The PDK used here is IHP SG13G2 with a modified .lib file: the timing, capacitance and power values were changed, while the .lef, .gds and wire RC files are unchanged. All results below are for the modified .lib, and differ from what the original PDK gives.

**src/rtl/video_pkg.sv**
```systemverilog
// Shared types and constants for the video pattern generator.
//   pat_mode_t   : runtime pattern select (solid, colour bars, checkerboard, grid)
//   COL_*        : 24-bit {R,G,B} constants for the eight colour bars
//   timing_total : sums active + porches + sync into a line/frame total
package video_pkg;

    localparam int unsigned CNT_W = 12;
    localparam int unsigned RGB_W = 24;

    typedef enum logic [1:0] {
        PAT_SOLID = 2'd0,
        PAT_BARS  = 2'd1,
        PAT_CHECK = 2'd2,
        PAT_GRID  = 2'd3
    } pat_mode_t;

    localparam logic [RGB_W-1:0] COL_WHITE   = 24'hFFFFFF;
    localparam logic [RGB_W-1:0] COL_YELLOW  = 24'hFFFF00;
    localparam logic [RGB_W-1:0] COL_CYAN    = 24'h00FFFF;
    localparam logic [RGB_W-1:0] COL_GREEN   = 24'h00FF00;
    localparam logic [RGB_W-1:0] COL_MAGENTA = 24'hFF00FF;
    localparam logic [RGB_W-1:0] COL_RED     = 24'hFF0000;
    localparam logic [RGB_W-1:0] COL_BLUE    = 24'h0000FF;
    localparam logic [RGB_W-1:0] COL_BLACK   = 24'h000000;

    function automatic int unsigned timing_total(input int unsigned active,
                                                 input int unsigned fp,
                                                 input int unsigned sync,
                                                 input int unsigned bp);
        return active + fp + sync + bp;
    endfunction

    // Bar colour by bar index, left to right.
    function automatic logic [RGB_W-1:0] bar_colour(input logic [2:0] idx);
        logic [RGB_W-1:0] c;
        case (idx)
            3'd0:    c = COL_WHITE;
            3'd1:    c = COL_YELLOW;
            3'd2:    c = COL_CYAN;
            3'd3:    c = COL_GREEN;
            3'd4:    c = COL_MAGENTA;
            3'd5:    c = COL_RED;
            3'd6:    c = COL_BLUE;
            default: c = COL_BLACK;
        endcase
        return c;
    endfunction

endpackage

```
**src/rtl/video_timing_core.sv**
```systemverilog
// Raster timing core: horizontal/vertical counters and combinational decodes.
//   pixclk, reset  : pixel clock, asynchronous active-high reset
//   hcnt, vcnt     : registered raster position
//   active_c       : position is inside the visible area
//   hsync_c/vsync_c: sync interval (asserted, polarity-free)
//   frame_start_c  : position is (0,0)
//   line_end_c     : last pixel of a line (hcnt about to wrap)
module video_timing_core
    import video_pkg::*;
#(
    parameter int unsigned H_ACTIVE = 640,
    parameter int unsigned H_FP     = 16,
    parameter int unsigned H_SYNC   = 96,
    parameter int unsigned H_BP     = 48,
    parameter int unsigned V_ACTIVE = 480,
    parameter int unsigned V_FP     = 10,
    parameter int unsigned V_SYNC   = 2,
    parameter int unsigned V_BP     = 33
) (
    input  logic             pixclk,
    input  logic             reset,
    output logic [CNT_W-1:0] hcnt,
    output logic [CNT_W-1:0] vcnt,
    output logic             active_c,
    output logic             hsync_c,
    output logic             vsync_c,
    output logic             frame_start_c,
    output logic             line_end_c
);

    localparam int unsigned H_TOTAL = timing_total(H_ACTIVE, H_FP, H_SYNC, H_BP);
    localparam int unsigned V_TOTAL = timing_total(V_ACTIVE, V_FP, V_SYNC, V_BP);

    // Counters are 12 bits; totals must fit.
    if (H_TOTAL >= 4096 || V_TOTAL >= 4096) begin : g_total_check
        $error("video_timing_core: H_TOTAL/V_TOTAL must be below 4096");
    end
    if (H_ACTIVE % 8 != 0) begin : g_active_check
        $error("video_timing_core: H_ACTIVE must be a multiple of 8");
    end

    logic frame_end_c;

    assign line_end_c    = (hcnt == CNT_W'(H_TOTAL - 1));
    assign frame_end_c   = line_end_c && (vcnt == CNT_W'(V_TOTAL - 1));
    assign active_c      = (hcnt < CNT_W'(H_ACTIVE)) && (vcnt < CNT_W'(V_ACTIVE));
    assign hsync_c       = (hcnt >= CNT_W'(H_ACTIVE + H_FP)) &&
                           (hcnt <  CNT_W'(H_ACTIVE + H_FP + H_SYNC));
    assign vsync_c       = (vcnt >= CNT_W'(V_ACTIVE + V_FP)) &&
                           (vcnt <  CNT_W'(V_ACTIVE + V_FP + V_SYNC));
    assign frame_start_c = (hcnt == '0) && (vcnt == '0);

    // Raster position; vcnt steps on each line wrap.
    always_ff @(posedge pixclk or posedge reset) begin
        if (reset) begin
            hcnt <= '0;
            vcnt <= '0;
        end else if (line_end_c) begin
            hcnt <= '0;
            vcnt <= frame_end_c ? '0 : vcnt + CNT_W'(1);
        end else begin
            hcnt <= hcnt + CNT_W'(1);
        end
    end

endmodule

```
**src/rtl/video_pattern_gen.sv**
```systemverilog
// Video test-pattern source feeding the three TMDS encoders.
//   pixclk, reset : pixel clock, asynchronous active-high reset
//   mode          : 0 solid, 1 colour bars, 2 checkerboard, 3 grid (frame-latched)
//   solid_rgb     : {R,G,B} for solid mode, sampled every pixel
//   VDE, CD       : video data enable, {vsync, hsync}
//   R/G/B_data    : registered pixel colour (zero outside active area)
//   x, y          : raster position aligned with the outputs
//   frame_start   : one-cycle pulse with pixel (0,0)
// Optional build macro PATTERN_SCROLL_EN: horizontal scroll of bars/checkerboard,
// advancing one pixel per frame.
module video_pattern_gen
    import video_pkg::*;
#(
    parameter int unsigned H_ACTIVE   = 640,
    parameter int unsigned H_FP       = 16,
    parameter int unsigned H_SYNC     = 96,
    parameter int unsigned H_BP       = 48,
    parameter int unsigned V_ACTIVE   = 480,
    parameter int unsigned V_FP       = 10,
    parameter int unsigned V_SYNC     = 2,
    parameter int unsigned V_BP       = 33,
    parameter logic        SYNC_POL   = 1'b0,
    parameter int unsigned CHECK_LOG2 = 5,
    parameter int unsigned GRID_LOG2  = 4
) (
    input  logic             pixclk,
    input  logic             reset,
    input  logic [1:0]       mode,
    input  logic [RGB_W-1:0] solid_rgb,
    output logic             VDE,
    output logic [1:0]       CD,
    output logic [7:0]       R_data,
    output logic [7:0]       G_data,
    output logic [7:0]       B_data,
    output logic [CNT_W-1:0] x,
    output logic [CNT_W-1:0] y,
    output logic             frame_start
);

    localparam int unsigned     BAR_W     = H_ACTIVE / 8;
    localparam logic [CNT_W-1:0] GRID_MASK = CNT_W'((1 << GRID_LOG2) - 1);

    logic [CNT_W-1:0] hcnt;
    logic [CNT_W-1:0] vcnt;
    logic             active_c;
    logic             hsync_c;
    logic             vsync_c;
    logic             frame_start_c;
    logic             line_end_c;

    video_timing_core #(
        .H_ACTIVE (H_ACTIVE),
        .H_FP     (H_FP),
        .H_SYNC   (H_SYNC),
        .H_BP     (H_BP),
        .V_ACTIVE (V_ACTIVE),
        .V_FP     (V_FP),
        .V_SYNC   (V_SYNC),
        .V_BP     (V_BP)
    ) u_timing (
        .pixclk        (pixclk),
        .reset         (reset),
        .hcnt          (hcnt),
        .vcnt          (vcnt),
        .active_c      (active_c),
        .hsync_c       (hsync_c),
        .vsync_c       (vsync_c),
        .frame_start_c (frame_start_c),
        .line_end_c    (line_end_c)
    );

    // Mode is taken live on pixel (0,0) and held for the rest of the frame.
    pat_mode_t mode_q;
    pat_mode_t mode_eff_c;

    assign mode_eff_c = frame_start_c ? pat_mode_t'(mode) : mode_q;

    always_ff @(posedge pixclk or posedge reset) begin
        if (reset) begin
            mode_q <= PAT_SOLID;
        end else if (frame_start_c) begin
            mode_q <= pat_mode_t'(mode);
        end
    end

    // Horizontal pattern coordinate and the values the bar counters restart from.
    logic [CNT_W-1:0] hx_c;
    logic [CNT_W-1:0] bar_load_pix_c;
    logic [2:0]       bar_load_idx_c;

`ifdef PATTERN_SCROLL_EN
    localparam int unsigned V_TOTAL = timing_total(V_ACTIVE, V_FP, V_SYNC, V_BP);

    logic [CNT_W-1:0] offset;
    logic [CNT_W-1:0] off_pix;
    logic [2:0]       off_bar;
    logic [CNT_W-1:0] offset_nx_c;
    logic [CNT_W-1:0] off_pix_nx_c;
    logic [2:0]       off_bar_nx_c;
    logic             frame_end_c;
    logic [CNT_W:0]   hx_sum_c;

    assign frame_end_c = line_end_c && (vcnt == CNT_W'(V_TOTAL - 1));

    // Offset steps on the last pixel of a frame so the whole next frame,
    // including pixel (0,0), sees one consistent offset. off_pix/off_bar
    // track offset as (offset mod BAR_W, offset / BAR_W) without a divider.
    always_comb begin
        offset_nx_c  = offset;
        off_pix_nx_c = off_pix;
        off_bar_nx_c = off_bar;
        if (frame_end_c) begin
            offset_nx_c = (offset == CNT_W'(H_ACTIVE - 1)) ? '0 : offset + CNT_W'(1);
            if (off_pix == CNT_W'(BAR_W - 1)) begin
                off_pix_nx_c = '0;
                off_bar_nx_c = off_bar + 3'd1;
            end else begin
                off_pix_nx_c = off_pix + CNT_W'(1);
            end
        end
    end

    always_ff @(posedge pixclk or posedge reset) begin
        if (reset) begin
            offset  <= '0;
            off_pix <= '0;
            off_bar <= '0;
        end else begin
            offset  <= offset_nx_c;
            off_pix <= off_pix_nx_c;
            off_bar <= off_bar_nx_c;
        end
    end

    // (hcnt + offset) mod H_ACTIVE; both operands are below H_ACTIVE in the active area.
    assign hx_sum_c       = {1'b0, hcnt} + {1'b0, offset};
    assign hx_c           = (hx_sum_c >= (CNT_W+1)'(H_ACTIVE)) ?
                            CNT_W'(hx_sum_c - (CNT_W+1)'(H_ACTIVE)) : hx_sum_c[CNT_W-1:0];
    assign bar_load_pix_c = off_pix_nx_c;
    assign bar_load_idx_c = off_bar_nx_c;
`else
    assign hx_c           = hcnt;
    assign bar_load_pix_c = '0;
    assign bar_load_idx_c = '0;
`endif

    // Bar position counters: pixel within bar and bar index, restarted each line.
    logic [CNT_W-1:0] bar_pix;
    logic [2:0]       bar_idx;

    always_ff @(posedge pixclk or posedge reset) begin
        if (reset) begin
            bar_pix <= '0;
            bar_idx <= '0;
        end else if (line_end_c) begin
            bar_pix <= bar_load_pix_c;
            bar_idx <= bar_load_idx_c;
        end else if (bar_pix == CNT_W'(BAR_W - 1)) begin
            bar_pix <= '0;
            bar_idx <= bar_idx + 3'd1;
        end else begin
            bar_pix <= bar_pix + CNT_W'(1);
        end
    end

    // Pattern colour for the current position.
    logic             check_c;
    logic             grid_c;
    logic [RGB_W-1:0] rgb_c;

    assign check_c = (((hx_c ^ vcnt) >> CHECK_LOG2) & CNT_W'(1)) != '0;
    assign grid_c  = ((hcnt & GRID_MASK) == '0) || ((vcnt & GRID_MASK) == '0) ||
                     (hcnt == CNT_W'(H_ACTIVE - 1));

    always_comb begin
        rgb_c = COL_BLACK;
        case (mode_eff_c)
            PAT_SOLID: rgb_c = solid_rgb;
            PAT_BARS:  rgb_c = bar_colour(bar_idx);
            PAT_CHECK: rgb_c = check_c ? COL_WHITE : COL_BLACK;
            PAT_GRID:  rgb_c = grid_c  ? COL_WHITE : COL_BLACK;
            default:   rgb_c = COL_BLACK;
        endcase
    end

    // Output stage: everything leaves one cycle after the counter state.
    always_ff @(posedge pixclk or posedge reset) begin
        if (reset) begin
            VDE                      <= 1'b0;
            CD                       <= {~SYNC_POL, ~SYNC_POL};
            {R_data, G_data, B_data} <= '0;
            x                        <= '0;
            y                        <= '0;
            frame_start              <= 1'b0;
        end else begin
            VDE                      <= active_c;
            CD                       <= {vsync_c ? SYNC_POL : ~SYNC_POL,
                                         hsync_c ? SYNC_POL : ~SYNC_POL};
            {R_data, G_data, B_data} <= active_c ? rgb_c : '0;
            x                        <= hcnt;
            y                        <= vcnt;
            frame_start              <= frame_start_c;
        end
    end

endmodule

```
**config.mk**
```make
export PLATFORM = ihp-sg13g2
export DESIGN_NAME = video_pattern_gen
export DESIGN_NICKNAME = d
export VERILOG_FILES = /design/src/rtl/video_pkg.sv /design/src/rtl/video_timing_core.sv /design/src/rtl/video_pattern_gen.sv
export SDC_FILE = /design/constraint.sdc
export NUM_CORES = 1
export LEC_CHECK = 0
export BUFFER_PORTS_ARGS = -buffer_cell sg13g2_buf_2
export CAP_MARGIN = 20
export CORE_MARGIN = 30
export CORE_UTILIZATION = 55
export DETAILED_ROUTE_END_ITERATION = 8
export GPL_ROUTABILITY_DRIVEN = 0
export LIB_FILES = /design/modified/sg13g2_stdcell_typ_1p20V_25C.lib
export MAX_ROUTING_LAYER = Metal4
export PLACE_DENSITY = 0.93
export RECOVER_POWER = 100
export SLEW_MARGIN = 20
export SYNTH_ARGS = -nofsm -noshare
export SYNTH_HDL_FRONTEND = slang
export SYNTH_SLANG_ARGS = --single-unit
```
**constraint.sdc**
```tcl
create_clock -name pixclk -period 4.8 [get_ports pixclk]
set_clock_uncertainty 0.15 [all_clocks]
set_input_delay 0.48 -clock pixclk [delete_from_list [all_inputs] [get_ports pixclk]]
set_output_delay 0.48 -clock pixclk [all_outputs]
set_load 0.1 [all_outputs]
```
**ihp-sg13g2_excerpts/config.mk**
```make
# Some lines of ihp-sg13g2/config.mk
# A value set with ?= is a default, which the design's own settings replace.
export DONT_USE_CELLS += \
sg13g2_lgcp_1 \
sg13g2_sighold \
sg13g2_slgcp_1 \
sg13g2_dfrbp_2
export MIN_ROUTING_LAYER    ?= Metal2
export MAX_ROUTING_LAYER    ?= Metal5
```
**ihp-sg13g2_excerpts/tech.lef**
```lef
# Some lines of ihp-sg13g2/lef/sg13g2_tech.lef
LAYER Metal2
  TYPE ROUTING ;
  DIRECTION VERTICAL ;
  PITCH 0.48 ;
  WIDTH 0.20 ;
END Metal2
LAYER Metal3
  TYPE ROUTING ;
  DIRECTION HORIZONTAL ;
  PITCH 0.42 ;
  WIDTH 0.20 ;
END Metal3
LAYER Metal4
  TYPE ROUTING ;
  DIRECTION VERTICAL ;
  PITCH 0.48 ;
  WIDTH 0.20 ;
END Metal4
LAYER Metal5
  TYPE ROUTING ;
  DIRECTION HORIZONTAL ;
  PITCH 0.42 ;
  WIDTH 0.20 ;
END Metal5
# Some lines of ihp-sg13g2/lef/sg13g2_stdcell.lef
SITE CoreSite
  CLASS CORE ;
  SIZE 0.48 BY 3.78 ;
END CoreSite
```
**ihp-sg13g2_excerpts/setRC.tcl**
```tcl
# Some lines of ihp-sg13g2/setRC.tcl
# kohm/um and pF/um, for estimates until the routed wires are extracted.
set_layer_rc -layer Metal2 -resistance 2.53519E-03 -capacitance 1.69121E-04
set_layer_rc -layer Metal3 -resistance 1.54329E-03 -capacitance 1.82832E-04
set_layer_rc -layer Metal4 -resistance 6.31424E-04 -capacitance 1.66454E-04
set_layer_rc -layer Metal5 -resistance 6.84051E-04 -capacitance 8.57431E-05
set_wire_rc -signal -resistance 2.07259E-03 -capacitance 1.73072E-04
set_wire_rc -clock -resistance 2.48603E-03 -capacitance 1.44812E-04
```
**ihp-sg13g2_excerpts/modified/cells.lib**
```liberty
/* modified .lib: these are not the original PDK's values */
/* Excerpt of the modified library that the flow read. It holds, for a selection of cell families,
   the type with the most instances after synthesis (run 1). It also covers part of the worst setup
   path after synthesis (run 1). Some of that path's arcs have their delay table, with only the
   index points near the path's slews and loads. Of an arc's conditions, only those that set its
   delay on the path are kept. Further tables are examples, with their first few index points only.
   Other cells, attributes and tables are omitted. */
/* /design/modified/sg13g2_stdcell_typ_1p20V_25C.lib (modified) */
library (sg13g2_stdcell_typ_1p20V_25C) {
  delay_model : table_lookup;
  capacitive_load_unit (1,pf);
  leakage_power_unit : "1pW";
  time_unit : "1ns";
  voltage_unit : "1V";
  input_threshold_pct_fall : 50;
  input_threshold_pct_rise : 50;
  nom_voltage : 1.2;
  output_threshold_pct_fall : 50;
  output_threshold_pct_rise : 50;
  slew_lower_threshold_pct_fall : 20;
  slew_lower_threshold_pct_rise : 20;
  slew_upper_threshold_pct_fall : 80;
  slew_upper_threshold_pct_rise : 80;
  power_lut_template (POWER_7x7ds1) {
    variable_1 : input_transition_time;
    variable_2 : total_output_net_capacitance;
  }
  lu_table_template (TIMING_DELAY_7x7ds1) {
    variable_1 : input_net_transition;
    variable_2 : total_output_net_capacitance;
  }
  power_lut_template (passive_POWER_7x1ds1) {
    variable_1 : input_transition_time;
  }
  cell (sg13g2_a21oi_1) {
    area : 9.072;
    cell_leakage_power : 222.085;
    pin (Y) {
      direction : "output";
      function : "!((A1*A2)+B1)";
      timing () {
        related_pin : "A1";
        timing_sense : negative_unate;
        timing_type : combinational;
        cell_rise (TIMING_DELAY_7x7ds1) {
          index_1 ("0.0186, 0.0966");
          index_2 ("0.001, 0.0234");
          values ( \
            "0.0600451, 0.22874", \
            "0.0929892, 0.270287" \
          );
        }
      }
    }
    pin (A1) {
      direction : "input";
      capacitance : 0.00400851;
    }
    pin (A2) {
      direction : "input";
      capacitance : 0.00405582;
    }
    pin (B1) {
      direction : "input";
      capacitance : 0.00382813;
    }
  }
  cell (sg13g2_and4_1) {
    area : 14.5152;
    cell_leakage_power : 238.497;
    pin (X) {
      direction : "output";
      function : "(A*B*C*D)";
      timing () {
        related_pin : "D";
        timing_sense : positive_unate;
        timing_type : combinational;
        cell_rise (TIMING_DELAY_7x7ds1) {
          index_1 ("0.0186, 0.0966");
          index_2 ("0.001, 0.0234");
          values ( \
            "0.17319, 0.275919", \
            "0.207848, 0.311052" \
          );
        }
      }
    }
    pin (A) {
      direction : "input";
      capacitance : 0.00334138;
    }
    pin (B) {
      direction : "input";
      capacitance : 0.00351906;
    }
    pin (C) {
      direction : "input";
      capacitance : 0.00351258;
    }
    pin (D) {
      direction : "input";
      capacitance : 0.0035238;
    }
  }
  cell (sg13g2_buf_1) {
    area : 7.2576;
    cell_leakage_power : 175.404;
    pin (X) {
      direction : "output";
      function : "A";
      timing () {
        related_pin : "A";
        timing_sense : positive_unate;
        timing_type : combinational;
        cell_rise (TIMING_DELAY_7x7ds1) {
          index_1 ("0.0186, 0.0966");
          index_2 ("0.001, 0.0234");
          values ( \
            "0.0417488, 0.0968646", \
            "0.0696984, 0.125352" \
          );
        }
      }
    }
    pin (A) {
      direction : "input";
      capacitance : 0.0027387;
    }
  }
  cell (sg13g2_dfrbpq_1) {
    area : 48.9888;
    cell_leakage_power : 724.933;
    pin (Q) {
      direction : "output";
      function : "IQ";
      timing () {
        related_pin : "CLK";
        timing_sense : non_unate;
        timing_type : rising_edge;
        cell_fall (TIMING_DELAY_7x7ds1) {
          index_1 ("0.0186, 0.0966, 0.174");
          index_2 ("0.0234, 0.039, 0.0648");
          values ( \
            "0.167294, 0.194985, 0.240687", \
            "0.197482, 0.225282, 0.270961", \
            "0.217686, 0.245455, 0.291119" \
          );
        }
      }
    }
    pin (CLK) {
      direction : "input";
      capacitance : 0.00276968;
      internal_power () {
        rise_power (passive_POWER_7x1ds1) {
          index_1 ("0.0186, 0.0966");
          values ( \
            "0.0127038, 0.0122596" \
          );
        }
      }
    }
    pin (D) {
      direction : "input";
      capacitance : 0.00141962;
    }
    pin (RESET_B) {
      direction : "input";
      capacitance : 0.00508666;
    }
    ff (IQ,IQN) {
      clear : "RESET_B'";
      clocked_on : "CLK";
      next_state : "D";
    }
  }
  cell (sg13g2_inv_1) {
    area : 5.4432;
    cell_leakage_power : 98.285;
    pin (Y) {
      direction : "output";
      function : "!(A)";
      timing () {
        related_pin : "A";
        timing_sense : negative_unate;
        timing_type : combinational;
        cell_rise (TIMING_DELAY_7x7ds1) {
          index_1 ("0.0186, 0.0966");
          index_2 ("0.001, 0.0234, 0.039");
          values ( \
            "0.0220042, 0.0908397, 0.137107", \
            "0.0426217, 0.136296, 0.184406" \
          );
        }
      }
    }
    pin (A) {
      direction : "input";
      capacitance : 0.00335492;
    }
  }
  cell (sg13g2_mux2_1) {
    area : 18.144;
    cell_leakage_power : 364.582;
    pin (X) {
      direction : "output";
      function : "(!S*A0)+(S*A1)";
      timing () {
        related_pin : "A0";
        timing_sense : positive_unate;
        timing_type : combinational;
        cell_rise (TIMING_DELAY_7x7ds1) {
          index_1 ("0.0186, 0.0966, 0.174");
          index_2 ("0.001, 0.0234");
          values ( \
            "0.0590995, 0.111927", \
            "0.0856657, 0.138743", \
            "0.103744, 0.157489" \
          );
        }
      }
    }
    pin (A0) {
      direction : "input";
      capacitance : 0.00344788;
    }
    pin (A1) {
      direction : "input";
      capacitance : 0.00357692;
    }
    pin (S) {
      direction : "input";
      capacitance : 0.00626238;
    }
  }
  cell (sg13g2_nand2_1) {
    area : 7.2576;
    cell_leakage_power : 190.927;
    pin (Y) {
      direction : "output";
      function : "!(A*B)";
      internal_power () {
        related_pin : "B";
        rise_power (POWER_7x7ds1) {
          index_1 ("0.0186, 0.0966, 0.174");
          index_2 ("0.001, 0.0234, 0.039");
          values ( \
            "0.00224424, 0.00241398, 0.00238558", \
            "0.00206872, 0.00225736, 0.00226334", \
            "0.00220257, 0.00218641, 0.00222911" \
          );
        }
      }
    }
    pin (A) {
      direction : "input";
      capacitance : 0.00291479;
    }
    pin (B) {
      direction : "input";
      capacitance : 0.0030079;
    }
  }
  cell (sg13g2_nand4_1) {
    area : 10.8864;
    pin (Y) {
      direction : "output";
      function : "!(A*B*C*D)";
      timing () {
        related_pin : "D";
        timing_sense : negative_unate;
        timing_type : combinational;
        cell_fall (TIMING_DELAY_7x7ds1) {
          index_1 ("0.0966, 0.174, 0.3294");
          index_2 ("0.001, 0.0234");
          values ( \
            "0.122937, 0.327683", \
            "0.142945, 0.354183", \
            "0.172314, 0.400037" \
          );
        }
      }
    }
    pin (A) {
      direction : "input";
      capacitance : 0.00289974;
    }
    pin (B) {
      direction : "input";
      capacitance : 0.00304044;
    }
    pin (C) {
      direction : "input";
      capacitance : 0.00305936;
    }
    pin (D) {
      direction : "input";
      capacitance : 0.00302933;
    }
  }
  cell (sg13g2_nor2_1) {
    area : 7.2576;
    cell_leakage_power : 215.601;
    pin (Y) {
      direction : "output";
      function : "!(A+B)";
    }
    pin (A) {
      direction : "input";
      capacitance : 0.00291905;
    }
    pin (B) {
      direction : "input";
      capacitance : 0.0028023;
    }
  }
  cell (sg13g2_nor2_2) {
    area : 10.8864;
    pin (Y) {
      direction : "output";
      function : "!(A+B)";
      timing () {
        related_pin : "B";
        timing_sense : negative_unate;
        timing_type : combinational;
        cell_rise (TIMING_DELAY_7x7ds1) {
          index_1 ("0.0186, 0.0966, 0.174");
          index_2 ("0.001, 0.0234, 0.039");
          values ( \
            "0.0229851, 0.0734947, 0.107281", \
            "0.0381728, 0.0985991, 0.133144", \
            "0.045988, 0.119594, 0.157194" \
          );
        }
      }
    }
    pin (A) {
      direction : "input";
      capacitance : 0.00557119;
    }
    pin (B) {
      direction : "input";
      capacitance : 0.00538015;
    }
  }
  cell (sg13g2_o21ai_1) {
    area : 9.072;
    cell_leakage_power : 220.354;
    pin (Y) {
      direction : "output";
      function : "!((A1+A2)*B1)";
      timing () {
        related_pin : "A1";
        timing_sense : negative_unate;
        timing_type : combinational;
        cell_rise (TIMING_DELAY_7x7ds1) {
          index_1 ("0.0186, 0.0966, 0.174");
          index_2 ("0.001, 0.0234, 0.039");
          values ( \
            "0.0802098, 0.268352, 0.397181", \
            "0.114418, 0.307238, 0.436406", \
            "0.136661, 0.340518, 0.470159" \
          );
        }
      }
    }
    pin (A1) {
      direction : "input";
      capacitance : 0.00438302;
    }
    pin (A2) {
      direction : "input";
      capacitance : 0.00434278;
    }
    pin (B1) {
      direction : "input";
      capacitance : 0.00417252;
    }
  }
  cell (sg13g2_or4_1) {
    area : 14.5152;
    cell_leakage_power : 192.369;
    pin (X) {
      direction : "output";
      function : "(A+B+C+D)";
      timing () {
        related_pin : "A";
        timing_sense : positive_unate;
        timing_type : combinational;
        cell_fall (TIMING_DELAY_7x7ds1) {
          index_1 ("0.0186, 0.0966");
          index_2 ("0.001, 0.0234");
          values ( \
            "0.255265, 0.37441", \
            "0.291139, 0.410255" \
          );
        }
      }
    }
    pin (A) {
      direction : "input";
      capacitance : 0.00331245;
    }
    pin (B) {
      direction : "input";
      capacitance : 0.00319635;
    }
    pin (C) {
      direction : "input";
      capacitance : 0.00315442;
    }
    pin (D) {
      direction : "input";
      capacitance : 0.00304933;
    }
  }
  cell (sg13g2_xnor2_1) {
    area : 14.5152;
    cell_leakage_power : 270.726;
    pin (Y) {
      direction : "output";
      function : "!(A^B)";
      timing () {
        related_pin : "B";
        timing_sense : positive_unate;
        timing_type : combinational;
        when : "A";
        cell_fall (TIMING_DELAY_7x7ds1) {
          index_1 ("0.0186, 0.0966, 0.174");
          index_2 ("0.001, 0.0234");
          values ( \
            "0.0561131, 0.127288", \
            "0.0810872, 0.154144", \
            "0.0973034, 0.171263" \
          );
        }
      }
      internal_power () {
        related_pin : "B";
        rise_power (POWER_7x7ds1) {
          index_1 ("0.0186, 0.0966, 0.174");
          index_2 ("0.001, 0.0234");
          values ( \
            "0.00779557, 0.00776317", \
            "0.00746512, 0.00761962", \
            "0.00747059, 0.00763328" \
          );
        }
      }
    }
    pin (A) {
      direction : "input";
      capacitance : 0.00624019;
    }
    pin (B) {
      direction : "input";
      capacitance : 0.00564802;
    }
  }
}
```
Results with the modified .lib:
Cells and area after synthesis (run 1), for the excerpt's cell types
- cells by type (cell type ; count ; area (um^2)):
    dfrbpq_1 ; 93 ; 4556.0
    nand2_1 ; 39 ; 283.0
    a21oi_1 ; 28 ; 254.0
    xnor2_1 ; 22 ; 319.3
    nor2_1 ; 21 ; 152.4
    inv_1 ; 14 ; 76.2
    o21ai_1 ; 9 ; 81.6
    nand4_1 ; 8 ; 87.1
    buf_1 ; 7 ; 50.8
    and4_1 ; 5 ; 72.6
    or4_1 ; 4 ; 58.1
    mux2_1 ; 2 ; 36.3
    nor2_2 ; 2 ; 21.8
    types not in the excerpt (14) ; 65 ; 763.9
    all cells ; 319 ; 6813.1

Slew, load and delay along the worst setup path after synthesis (run 1)
Ideal clock, no wire load.
- path type: reg2reg
- clock arrival at the launching flip-flop: 0.0000 ns
- arc by arc (cell type ; timing arc ; edges ; input slew (ns) ; output load (pF) ; cell delay (ns) ; arrival at the output (ns)):
    dfrbpq_1 ; CLK->Q ; rise->fall ; 0.0000 ; 0.0281 ; 0.1684 ; 0.1684
    or4_1 ; A->X ; fall->fall ; 0.0741 ; 0.0104 ; 0.3306 ; 0.4990
    nor2_2 ; B->Y ; fall->rise ; 0.0899 ; 0.0104 ; 0.0617 ; 0.5608
    and4_1 ; D->X ; rise->rise ; 0.0529 ; 0.0067 ; 0.2148 ; 0.7755
    and4_1 ; D->X ; rise->rise ; 0.0666 ; 0.0152 ; 0.2598 ; 1.0354
    nand4_1 ; D->Y ; rise->fall ; 0.1067 ; 0.0056 ; 0.1680 ; 1.2034
    xnor2_1 ; B->Y ; fall->fall ; 0.1235 ; 0.0014 ; 0.0881 ; 1.2915
- data arrival time: 1.2915 ns
- data required time: 4.5542 ns
- setup slack: 3.2626 ns

Results with the modified .lib:
==> results_dict.tcl, run 1 <==
set metrics [dict create \
    grt_first_pass_wirelength_um 19800 \
    clk_latency_ns 0.30 \
    tightest_slew_ns 0.651 \
    stdcell_count 434 \
    post-cts-setup-buffers 0 \
    synth_top_area_share_pct 66.9 \
    dieArea_um2 29300 \
    detail-route-antenna-nets 0 \
    min_path_type "reg2reg" \
    final_util_pct 65.0 \
    via_per_inst 6.33 \
    dp_cells 414 \
    diodes 0 \
    yosysSeqAreaShare_pct 66.9 \
    synthXorXnorAreaFrac_pct 7.46 \
    synth_comb_area_leader "simple AND/OR/NAND/NOR gates" \
    htree_levels 4 \
    area_growth_pct 16.0 \
    wl_per_cell_um 30.0 \
    grt_pass1_vias 2793 \
    slowest_delay_ns 0.50 \
    synthTopCellsByCount "dfrbpq_1 (93), nand2_1 (39), a21oi_1 (28)" \
    synth_cell_types 27 \
    arrival_ns 2.27 \
    path_class "reg2reg" \
    synth_warnings 1 \
    grt-ovfl-total 0 \
    grt_max_degree 17 \
    cts_buffer_depth 2 \
    power_leakage_nw 443 \
    crit_path_cell_trace "or4_1 > nor4_1 > nand2_1 > inv_1 > nor3_1 > nor4_1 > a21oi_1" \
    die_h_um 171 \
    end_kind "register" \
    fp.coreArea_um2 12200 \
    hold-worst-slack_ns 0.0457 \
    fp.dieW_um 171 \
    cts_root_buf "buf_4" \
    synthFlopType "dfrbpq_1" \
    synth-simple-area-share_pct 18.2 \
    max_freq_ghz 0.441 \
    nNetsFinal 461 \
    hold_viol 0 \
    min_period_over_period_pct 47.2 \
    syn-cell-area_um2 6810 \
    crit_top_cell "nor4_1" \
    first_pass_iters 4 \
    violations "max-fanout violations" \
    routed_wl_um 13000 \
    first_iter_violations 165 \
    synth_compound_area_share_pct 4.93 \
    io_pins 80 \
    power_density_nw_per_um2 240 \
    postCtsHoldBufs 0 \
    hpwl_um 10100 \
    cts_sinks 93 \
    synthesis.nets 347 \
    num_rows 29 \
    grt_util_all_layers_pct 8.43 \
    status "complete, but fails checks" \
    cts_tree "built" \
    rsz0062_at_grt "false" \
    crit_required_ns 4.80 \
    io_buffer_count 79 \
    drv_fanout 1 \
    syn-instance-count 319 \
    drc_errors 0 \
    ctsResizeCount 0 \
    yosysTopAreaCell "dfrbpq_1" \
    synth_seq_cells 93 \
    path_clk_slew_ns 0.03 \
    cts_buffers 17 \
    avgSynthCellArea_um2 21.4 \
    slowest_stage "nor4_1" \
    finalSetupViolCount 0 \
    yosysMostFrequentCell "dfrbpq_1" \
    num_vias 2746 \
    startpoint_type "register" \
    n_tap_cell 0 \
    drive_gt1_share_pct 10.6 \
    relSlewSlack_pct 74.1 \
    tns_ns 0 \
    drv_cap 0 \
    antenna_found_initial 0 \
    synthMuxAreaShare_pct 0.533 \
    crit_path_max_fanout 8 \
    ir_worst_vdd_mv 3.09 \
    period_needed_ns 2.27 \
    slew_violations 0 \
    synth_area_leaders "dfrbpq_1 (67%), xnor2_1 (4.7%), nand2_1 (4.2%), a21oi_1 (3.7%), xor2_1 (2.8%)" \
    initial_core_util_pct 56.1 \
]
[path summary, 6_finish.rpt]
path                                               from             endpoint  slack [ns]  depth (start not counted)
max in group asynchronous                         reset      y[11]$_DFF_PP0_        3.41                          6
hold reg to reg              u_timing.hcnt[3]$_DFF_PP0_       x[3]$_DFF_PP0_        0.05                          0
min in group asynchronous                         reset  R_data[4]$_DFF_PP0_        0.32                          2
hold / removal               u_timing.hcnt[3]$_DFF_PP0_       x[3]$_DFF_PP0_        0.05                          0
setup / recovery           u_timing.vcnt[5]$_DFFE_PP0P_  R_data[1]$_DFF_PP0_        2.53                          7
setup reg to reg           u_timing.vcnt[5]$_DFFE_PP0P_  R_data[1]$_DFF_PP0_        2.53                          7
[per-stage QoR]
step                      area, um2  setup WS [ns]  total power [mW]
after floorplan                6810           2.35              1.28
after global placement         7650           3.11              1.32
after detailed placement       7650           2.96              1.32
after CTS                      8060           2.95              1.92
after global routing           7900           2.34              1.94
final                          7900           2.53              1.90
[flip-flops by register name (all words and copies together), names as in the netlist]
register,count
u_timing.hcnt,12
B_data,8
VDE,1
x,12
CD,2
mode_q,2
frame_start,1
R_data,8
bar_pix,12
bar_idx,3
y,12
u_timing.vcnt,12
G_data,8
[per-layer routing]
layer   track usage, %  routed length, um  vias to the layer above
Metal2            16.3               7160                     1281
Metal1               -                  -                     1388
Metal4           0.139                394                        0
Metal5               -                  0                        -
Metal3            8.79               5480                       77
[layout by cell type, fill, tap and decap left out, drive strengths merged, types with 3 or more instances in the layout]
cell      n
a21oi    28
and2      3
and4      5
buf     122
dfrbpq   93
inv      15
nand2    40
nand2b    3
nand3    12
nand4     8
nor2     23
nor3     14
nor4     11
o21ai     9
or4       4
xnor2    22
xor2     13
[cell families after synthesis]
group / Yosys count
AO/OA/AOI/OAI: 37
buffers and inverters: 22
flip-flops: 93
multiplexers: 2
AND/OR/NAND/NOR: 130
XOR/XNOR: 35
[worst max-delay path: cells and delay by family (launching register included)]
family,cells,cell delay [ns]
buffers and inverters,1,0.22
flip-flops,1,0.19
AO/OA/AOI/OAI,1,0.30
AND/OR/NAND/NOR,5,1.26
[power breakdown]
group,switching [mW],internal [mW]
Clock,0.186,0.410
Sequential,0.00321,1.20
Combinational,0.0749,0.0260
[layout make-up]
cell class,count,area [um2]
Fill cell,564,4250
Inverter,15,81.6
Timing Repair Buffer,102,789
Multi-Input combinational cell,204,2060
Sequential cell,93,4560
Clock buffer,20,414
(Power assumes the default switching activity.)
==> run 2, diff against run 1 <==
--- a/config.mk
+++ b/config.mk
@@ -5,6 +5,7 @@
 export SDC_FILE = /design/constraint.sdc
 export NUM_CORES = 1
 export LEC_CHECK = 0
+export ABC_AREA = 1
 export BUFFER_PORTS_ARGS = -buffer_cell sg13g2_buf_2
 export CAP_MARGIN = 20
 export CORE_MARGIN = 30
@@ -13,7 +14,7 @@
 export GPL_ROUTABILITY_DRIVEN = 0
 export LIB_FILES = /design/modified/sg13g2_stdcell_typ_1p20V_25C.lib
 export MAX_ROUTING_LAYER = Metal4
-export PLACE_DENSITY = 0.93
+export PLACE_DENSITY = 0.92
 export RECOVER_POWER = 100
 export SLEW_MARGIN = 20
 export SYNTH_ARGS = -nofsm -noshare
==> constraint.sdc (replaced) <==
create_clock -name pixclk -period 2.2 [get_ports pixclk]
set_clock_uncertainty 0.15 [all_clocks]
set_input_delay 0.22 -clock pixclk [delete_from_list [all_inputs] [get_ports pixclk]]
set_output_delay 0.22 -clock pixclk [all_outputs]
set_load 0.1 [all_outputs]
Results with the modified .lib:
==> results_dict.tcl, run 2 <==
set metrics [dict create \
    status "complete, but fails checks" \
    fp.dieW_um 175 \
    max_freq_ghz 0.569 \
    area_growth_pct 16.3 \
    detail-route-antenna-nets 0 \
    drc_errors 0 \
    multi_input_area_um2 2150 \
    power_leakage_nw 490 \
    pwr-share-comb_pct 5.9 \
    r2r_start "u_timing.vcnt[3]$_DFFE_PP0P_" \
    hold_viol 0 \
    switchingPower_mw 0.594 \
    die_h_um 175 \
    synthesis.nets 438 \
    antenna_found_initial 0 \
    via_per_inst 6.01 \
    pwr-share-clk_pct 31.3 \
    ctsResizeCount 0 \
    num_rows 30 \
    cts_buffer_depth 2 \
    n_fill_cell 618 \
    synthFlopType "dfrbpq_1" \
    yosysTopAreaCell "dfrbpq_1" \
    pwr-share-seq_pct 62.7 \
    synth_seq_cells 93 \
    postCtsHoldBufs 7 \
    drv_fanout 1 \
    io_pins 80 \
    path_clk_slew_ns 0.03 \
    dp_cells 507 \
    synth_area_leaders "dfrbpq_1 (63%), nor3_1 (10%), inv_1 (4.9%), nor2_1 (4.7%), nor2b_1 (3.9%)" \
    cts_root_buf "buf_4" \
    grt_first_pass_wirelength_um 21600 \
    startpoint "u_timing.vcnt[3]$_DFFE_PP0P_" \
    avgSynthCellArea_um2 17.7 \
    syn-instance-count 410 \
    cts_sinks 93 \
    post-cts-setup-buffers 0 \
    grt-ovfl-total 0 \
    crit_required_ns 2.25 \
    routed-wl-metal3_um 5520 \
    regToRegSetupSlack_ns 0.44 \
    htree_levels 4 \
    worst_slack_ns 0.444 \
    arrival_ns 1.80 \
    seq_area_um2 4560 \
    synth_cell_types 26 \
    hold-worst-slack_ns 0.0106 \
    ir_worst_vdd_mv 6.08 \
    hpwl_um 11000 \
    tns_ns 0 \
    io_buffer_count 79 \
    reg2reg_to "B_data[6]$_DFF_PP0_" \
    p_int_mw 3.58 \
    power_density_nw_per_um2 493 \
    finalSetupViolCount 0 \
    mostFrequentLayoutCells "dfrbpq_1 (93), nor3_1 (84), buf_1 (84), inv_1 (67), nor2_1 (50)" \
    synth_warnings 1 \
    period_needed_ns 1.76 \
    routed_wl_um 14100 \
    grt_pass1_vias 3104 \
    clk_latency_ns 0.30 \
    first_pass_iters 4 \
    final_util_pct 65.1 \
    initial_core_util_pct 55.9 \
    relSlewSlack_pct 83.4 \
    syn-cell-area_um2 7280 \
    min_path_type "in2reg" \
    cts_buffers 17 \
    min_period_over_period_pct 79.8 \
    first_iter_violations 231 \
    wl_metal2_um 7940 \
    drv_cap 0 \
    num_vias 3211 \
    nNetsFinal 561 \
    dieArea_um2 30600 \
    wl_per_cell_um 26.3 \
    path_class "reg2reg" \
    crit_path_max_fanout 8 \
    stdcell_count 534 \
    critPathCapture "B_data[6]$_DFF_PP0_" \
    yosysSeqAreaShare_pct 62.6 \
    rsz0062_at_grt "false" \
    worstRegToRegCells 13 \
    synth_top_area_share_pct 62.6 \
    pre_cts_slack_ns 0.634 \
    yosysMostFrequentCell "dfrbpq_1" \
    violations "max-fanout violations" \
    startpoint_type "register" \
    wl_metal4_um 597 \
    p_sw_share_pct 14.2 \
    grt_max_degree 17 \
    n_tap_cell 0 \
    cts_tree "built" \
    tightest_slew_ns 0.416 \
    slew_violations 0 \
    end_kind "register" \
    fp.coreArea_um2 13000 \
    layout_commonest_cell "dfrbpq_1" \
    synthTopCellsByCount "dfrbpq_1 (93), nor3_1 (82), inv_1 (66)" \
    grt_util_all_layers_pct 8.63 \
    diodes 0 \
    drive_gt1_share_pct 11.6 \
]
==> run 2: cell count changes in the layout (fill, tap and decap cells not counted), moves of 14 or more <==
| cell | delta |
|---|---|
| inv_1 | +52 |
| nand2_1 | -18 |
| nor3_1 | +70 |
| nor2b_1 | +31 |
| xnor2_1 | -14 |
| a21oi_1 | -27 |
| nor2_1 | +28 |
==> run 2: worst min path at each step <==
stage / start / endpoint / cells past startpoint
floorplan: u_timing.vcnt[4]$_DFFE_PP0P_ / y[4]$_DFF_PP0_ / 0
global placement: u_timing.hcnt[4]$_DFF_PP0_ / x[4]$_DFF_PP0_ / 0
detailed placement: u_timing.vcnt[4]$_DFFE_PP0P_ / y[4]$_DFF_PP0_ / 0
CTS: solid_rgb[21] / R_data[5]$_DFF_PP0_ / 5
global route: solid_rgb[14] / G_data[6]$_DFF_PP0_ / 5
finish: solid_rgb[21] / R_data[5]$_DFF_PP0_ / 5
==> run 2: final cells by class <==
type	count	share of cell area, %
clock buffers	20	4.89
inverters	71	4.65
multi-input cells	235	25.4
flip-flops and latches	93	53.8
repair buffers	115	11.2
==> run 2: layer usage <==
layer   GRT usage, %  part of all wire (%)  up-vias
Metal1             -                     -     1613
Metal2          17.0                    57     1488
Metal4         0.187                   4.2        0
Metal5             -                     0        -
Metal3          8.70                    39      110
==> run 2: cell families (layout without fill, tap and decap cells) <==
group | count (synthesis) | in the layout | synth area share [%]
and+or+nand+nor | 217 | 217 | 26.8
DFF | 93 | 93 | 62.6
buffers and inverters | 82 | 206 | 7.23
xor gates and xnor gates | 14 | 14 | 2.79
AOI/OAI and AO/OA | 4 | 4 | 0.549
==> run 2: power groups by stage <==
stage          combinational (mW)  clock [mW]  sequential, mW
2_1_floorplan              0.0639           0            2.75
3_3_place_gp                0.240           0            2.64
3_5_place_dp                0.246           0            2.64
4_1_cts                     0.259        1.33            2.62
5_1_grt                     0.262        1.39            2.62
6_report                    0.248        1.31            2.62
==> run 2: worst max-delay path, cell delays in order, from the launching register on <==
cell and delay [ns]:
dfrbpq_1 0.18, nor2_1 0.07, nand2_1 0.14, nor2_1 0.08, nand2_1 0.11, nor2_1 0.09, nor2_1 0.04, nor2_1 0.08
buf_1 0.15, inv_1 0.05, nor3_1 0.20, buf_1 0.19, nor3_1 0.06, nor2b_1 0.06
==> run 2: metrics by stage <==
step | power (mW) | instance area [um2]
after floorplan | 2.82 | 7280
after global placement | 2.88 | 8070
after detailed placement | 2.89 | 8070
after CTS | 4.20 | 8600
after global routing | 4.27 | 8460
final | 4.17 | 8460
==> run 3, diff against run 2 <==
--- a/config.mk
+++ b/config.mk
@@ -5,11 +5,11 @@
 export SDC_FILE = /design/constraint.sdc
 export NUM_CORES = 1
 export LEC_CHECK = 0
-export ABC_AREA = 1
+export ABC_AREA = 0
 export BUFFER_PORTS_ARGS = -buffer_cell sg13g2_buf_2
 export CAP_MARGIN = 20
 export CORE_MARGIN = 30
-export CORE_UTILIZATION = 55
+export CORE_UTILIZATION = 54
 export DETAILED_ROUTE_END_ITERATION = 8
 export GPL_ROUTABILITY_DRIVEN = 0
 export LIB_FILES = /design/modified/sg13g2_stdcell_typ_1p20V_25C.lib
==> constraint.sdc (replaced) <==
create_clock -name pixclk -period 1.7 [get_ports pixclk]
set_clock_uncertainty 0.15 [all_clocks]
set_input_delay 0.17 -clock pixclk [delete_from_list [all_inputs] [get_ports pixclk]]
set_output_delay 0.17 -clock pixclk [all_outputs]
set_load 0.1 [all_outputs]
Results with the modified .lib:
==> results_dict.tcl, run 3 (synthesis gave the netlist of run 1 again) <==
set metrics [dict create \
    status "complete, but fails checks" \
    violations "max-fanout violations, negative setup slack" \
    n_fill_cell 449 \
    n_tap_cell 0 \
    worst_slack_ns -0.0749 \
    num_rows 29 \
    crit_required_ns 1.75 \
    grt_first_pass_wirelength_um 25200 \
    arrival_ns 1.82 \
    path_class "reg2reg" \
    end_kind "register" \
    hold_start "u_timing.hcnt[11]$_DFF_PP0_" \
    crit_buf_inv 2 \
    slowest_delay_ns 0.36 \
    seq_area_um2 4560 \
    startpoint "u_timing.vcnt[5]$_DFFE_PP0P_" \
    cts_sinks 93 \
    tightest_slew_ns 0.346 \
    drv_fanout 1 \
    final_util_pct 71.5 \
    r2r_start "u_timing.vcnt[5]$_DFFE_PP0P_" \
    area_growth_pct 28.7 \
    hold-path-endpoint "x[11]$_DFF_PP0_" \
    period_needed_ns 1.77 \
    cts_buffer_depth 2 \
    min_period_over_period_pct 104 \
    multi_input_area_um2 2160 \
    num_vias 3555 \
    reg2reg_to "G_data[6]$_DFF_PP0_" \
    io_pins 80 \
    fp.dieW_um 172 \
    grt-ovfl-total 0 \
    drc_errors 0 \
    detail-route-antenna-nets 0 \
    crit_top_cell "buf_1" \
    slowest_stage "or2_1" \
    grt_max_degree 17 \
    relSlewSlack_pct 86.2 \
    grt_pass1_vias 3172 \
    hold-worst-slack_ns 0.0564 \
    drive_gt1_share_pct 25.5 \
    pre_cts_slack_ns -0.0460 \
    hold_viol 0 \
    crit_path_max_fanout 8 \
    nNetsFinal 513 \
    layout_commonest_cell "dfrbpq_1" \
    finalSetupViolCount 23 \
    mostFrequentLayoutCells "dfrbpq_1 (93), buf_2 (84), buf_1 (43), nand2_1 (37), dlygate4sd3_1 (27)" \
    fp.coreArea_um2 12300 \
    dieArea_um2 29700 \
    startpoint_type "register" \
    drv_cap 0 \
    clk_latency_ns 0.30 \
    critical-path-top-delay-family "simple AND/OR/NAND/NOR gates" \
    initial_core_util_pct 55.6 \
    crit_path_cell_trace "buf_1 > nand4_1 > nand3b_1 > or2_1 > buf_1 > a21oi_1" \
    cts_root_buf "buf_4" \
    ir_worst_vdd_mv 13.1 \
    slew_violations 0 \
    max_freq_ghz 0.563 \
    htree_levels 4 \
    holdPathStages 0 \
    routed_wl_um 19700 \
    first_pass_iters 5 \
    worstRegToRegCells 6 \
    wl_per_cell_um 40.6 \
    via_per_inst 7.31 \
    die_h_um 172 \
    min_path_type "reg2reg" \
    path_clk_slew_ns 0.03 \
    io_buffer_count 79 \
    power_density_nw_per_um2 632 \
    antenna_found_initial 0 \
    power_leakage_nw 428 \
    grt_util_all_layers_pct 10.9 \
    first_iter_violations 329 \
    cts_tree "built" \
    regToRegSetupSlack_ns -0.07 \
    cts_buffers 17 \
    diodes 0 \
    hpwl_um 10200 \
]
run 3: cell types whose count changed in the layout (fill, tap and decap cells not counted), moves of 7 or more:
cell           previous run  this run
buf_2                    27        84
nor3_1                   84        12
a21oi_1                   1        23
o21ai_1                   2         9
xnor2_1                   8        22
xor2_1                    6        13
buf_1                    84        43
nor2_1                   50        21
inv_1                    67        14
nand3_1                   5        12
nand2_1                  22        37
dlygate4sd3_1             7        27
nor2b_1                  31         0
run 3: area by class of cell:
class | instances | area share, %
timing repair buffer | 154 | 17.6
inverter | 15 | 0.993
sequential | 93 | 52.0
multi-input combinational | 204 | 24.7
clock buffer | 20 | 4.72
run 3: timing repair:
item                       CTS  global route
setup endpoints to repair    8            27
hold buffers                27             0
setup buffers                1             8
resized for setup            0            12
pin swaps                    1             7
hold endpoints to repair    30             0
gates cloned                 0             0
run 3: worst max path at each step:
| stage | endpoint | slack (ns) | cells after the start |
|---|---|---|---|
| 6_report | G_data[6]$_DFF_PP0_ | -0.07 | 6 |
| 5_1_grt | u_timing.vcnt[11]$_DFFE_PP0P_ | -0.15 | 8 |
| 4_1_cts | R_data[2]$_DFF_PP0_ | 0.009 | 8 |
| 3_5_place_dp | B_data[2]$_DFF_PP0_ | -0.05 | 7 |
| 3_3_place_gp | B_data[2]$_DFF_PP0_ | 0.11 | 7 |
| 2_1_floorplan | u_timing.vcnt[8]$_DFFE_PP0P_ | 0.16 | 6 |
run 3: where the power goes:
group          internal, mW  total (mW)  switching (mW)
Sequential             3.38        3.40          0.0131
Combinational         0.155       0.397           0.242
Clock                  1.16        1.75           0.589
Total                  4.70        5.54           0.844
run 3: layer usage:
| layer | vias up | GRT usage [%] | routed length (um) |
|---|---|---|---|
| Metal4 | 0 | 0.647 | 2300 |
| Metal3 | 321 | 9.85 | 7520 |
| Metal2 | 1735 | 22.6 | 9910 |
| Metal1 | 1499 | - | - |
| Metal5 | - | - | 0 |
run 3: metrics by stage:
step / std cells / TNS (ns) / cell area (um2) / power, mW
after floorplan: 319 / 0 / 6810 / 3.62
after global placement: 430 / 0 / 7770 / 3.72
after detailed placement: 430 / -0.116 / 7770 / 3.73
after CTS: 478 / 0 / 8650 / 5.48
after global routing: 486 / -1.76 / 8770 / 5.64
final: 486 / -0.890 / 8770 / 5.54
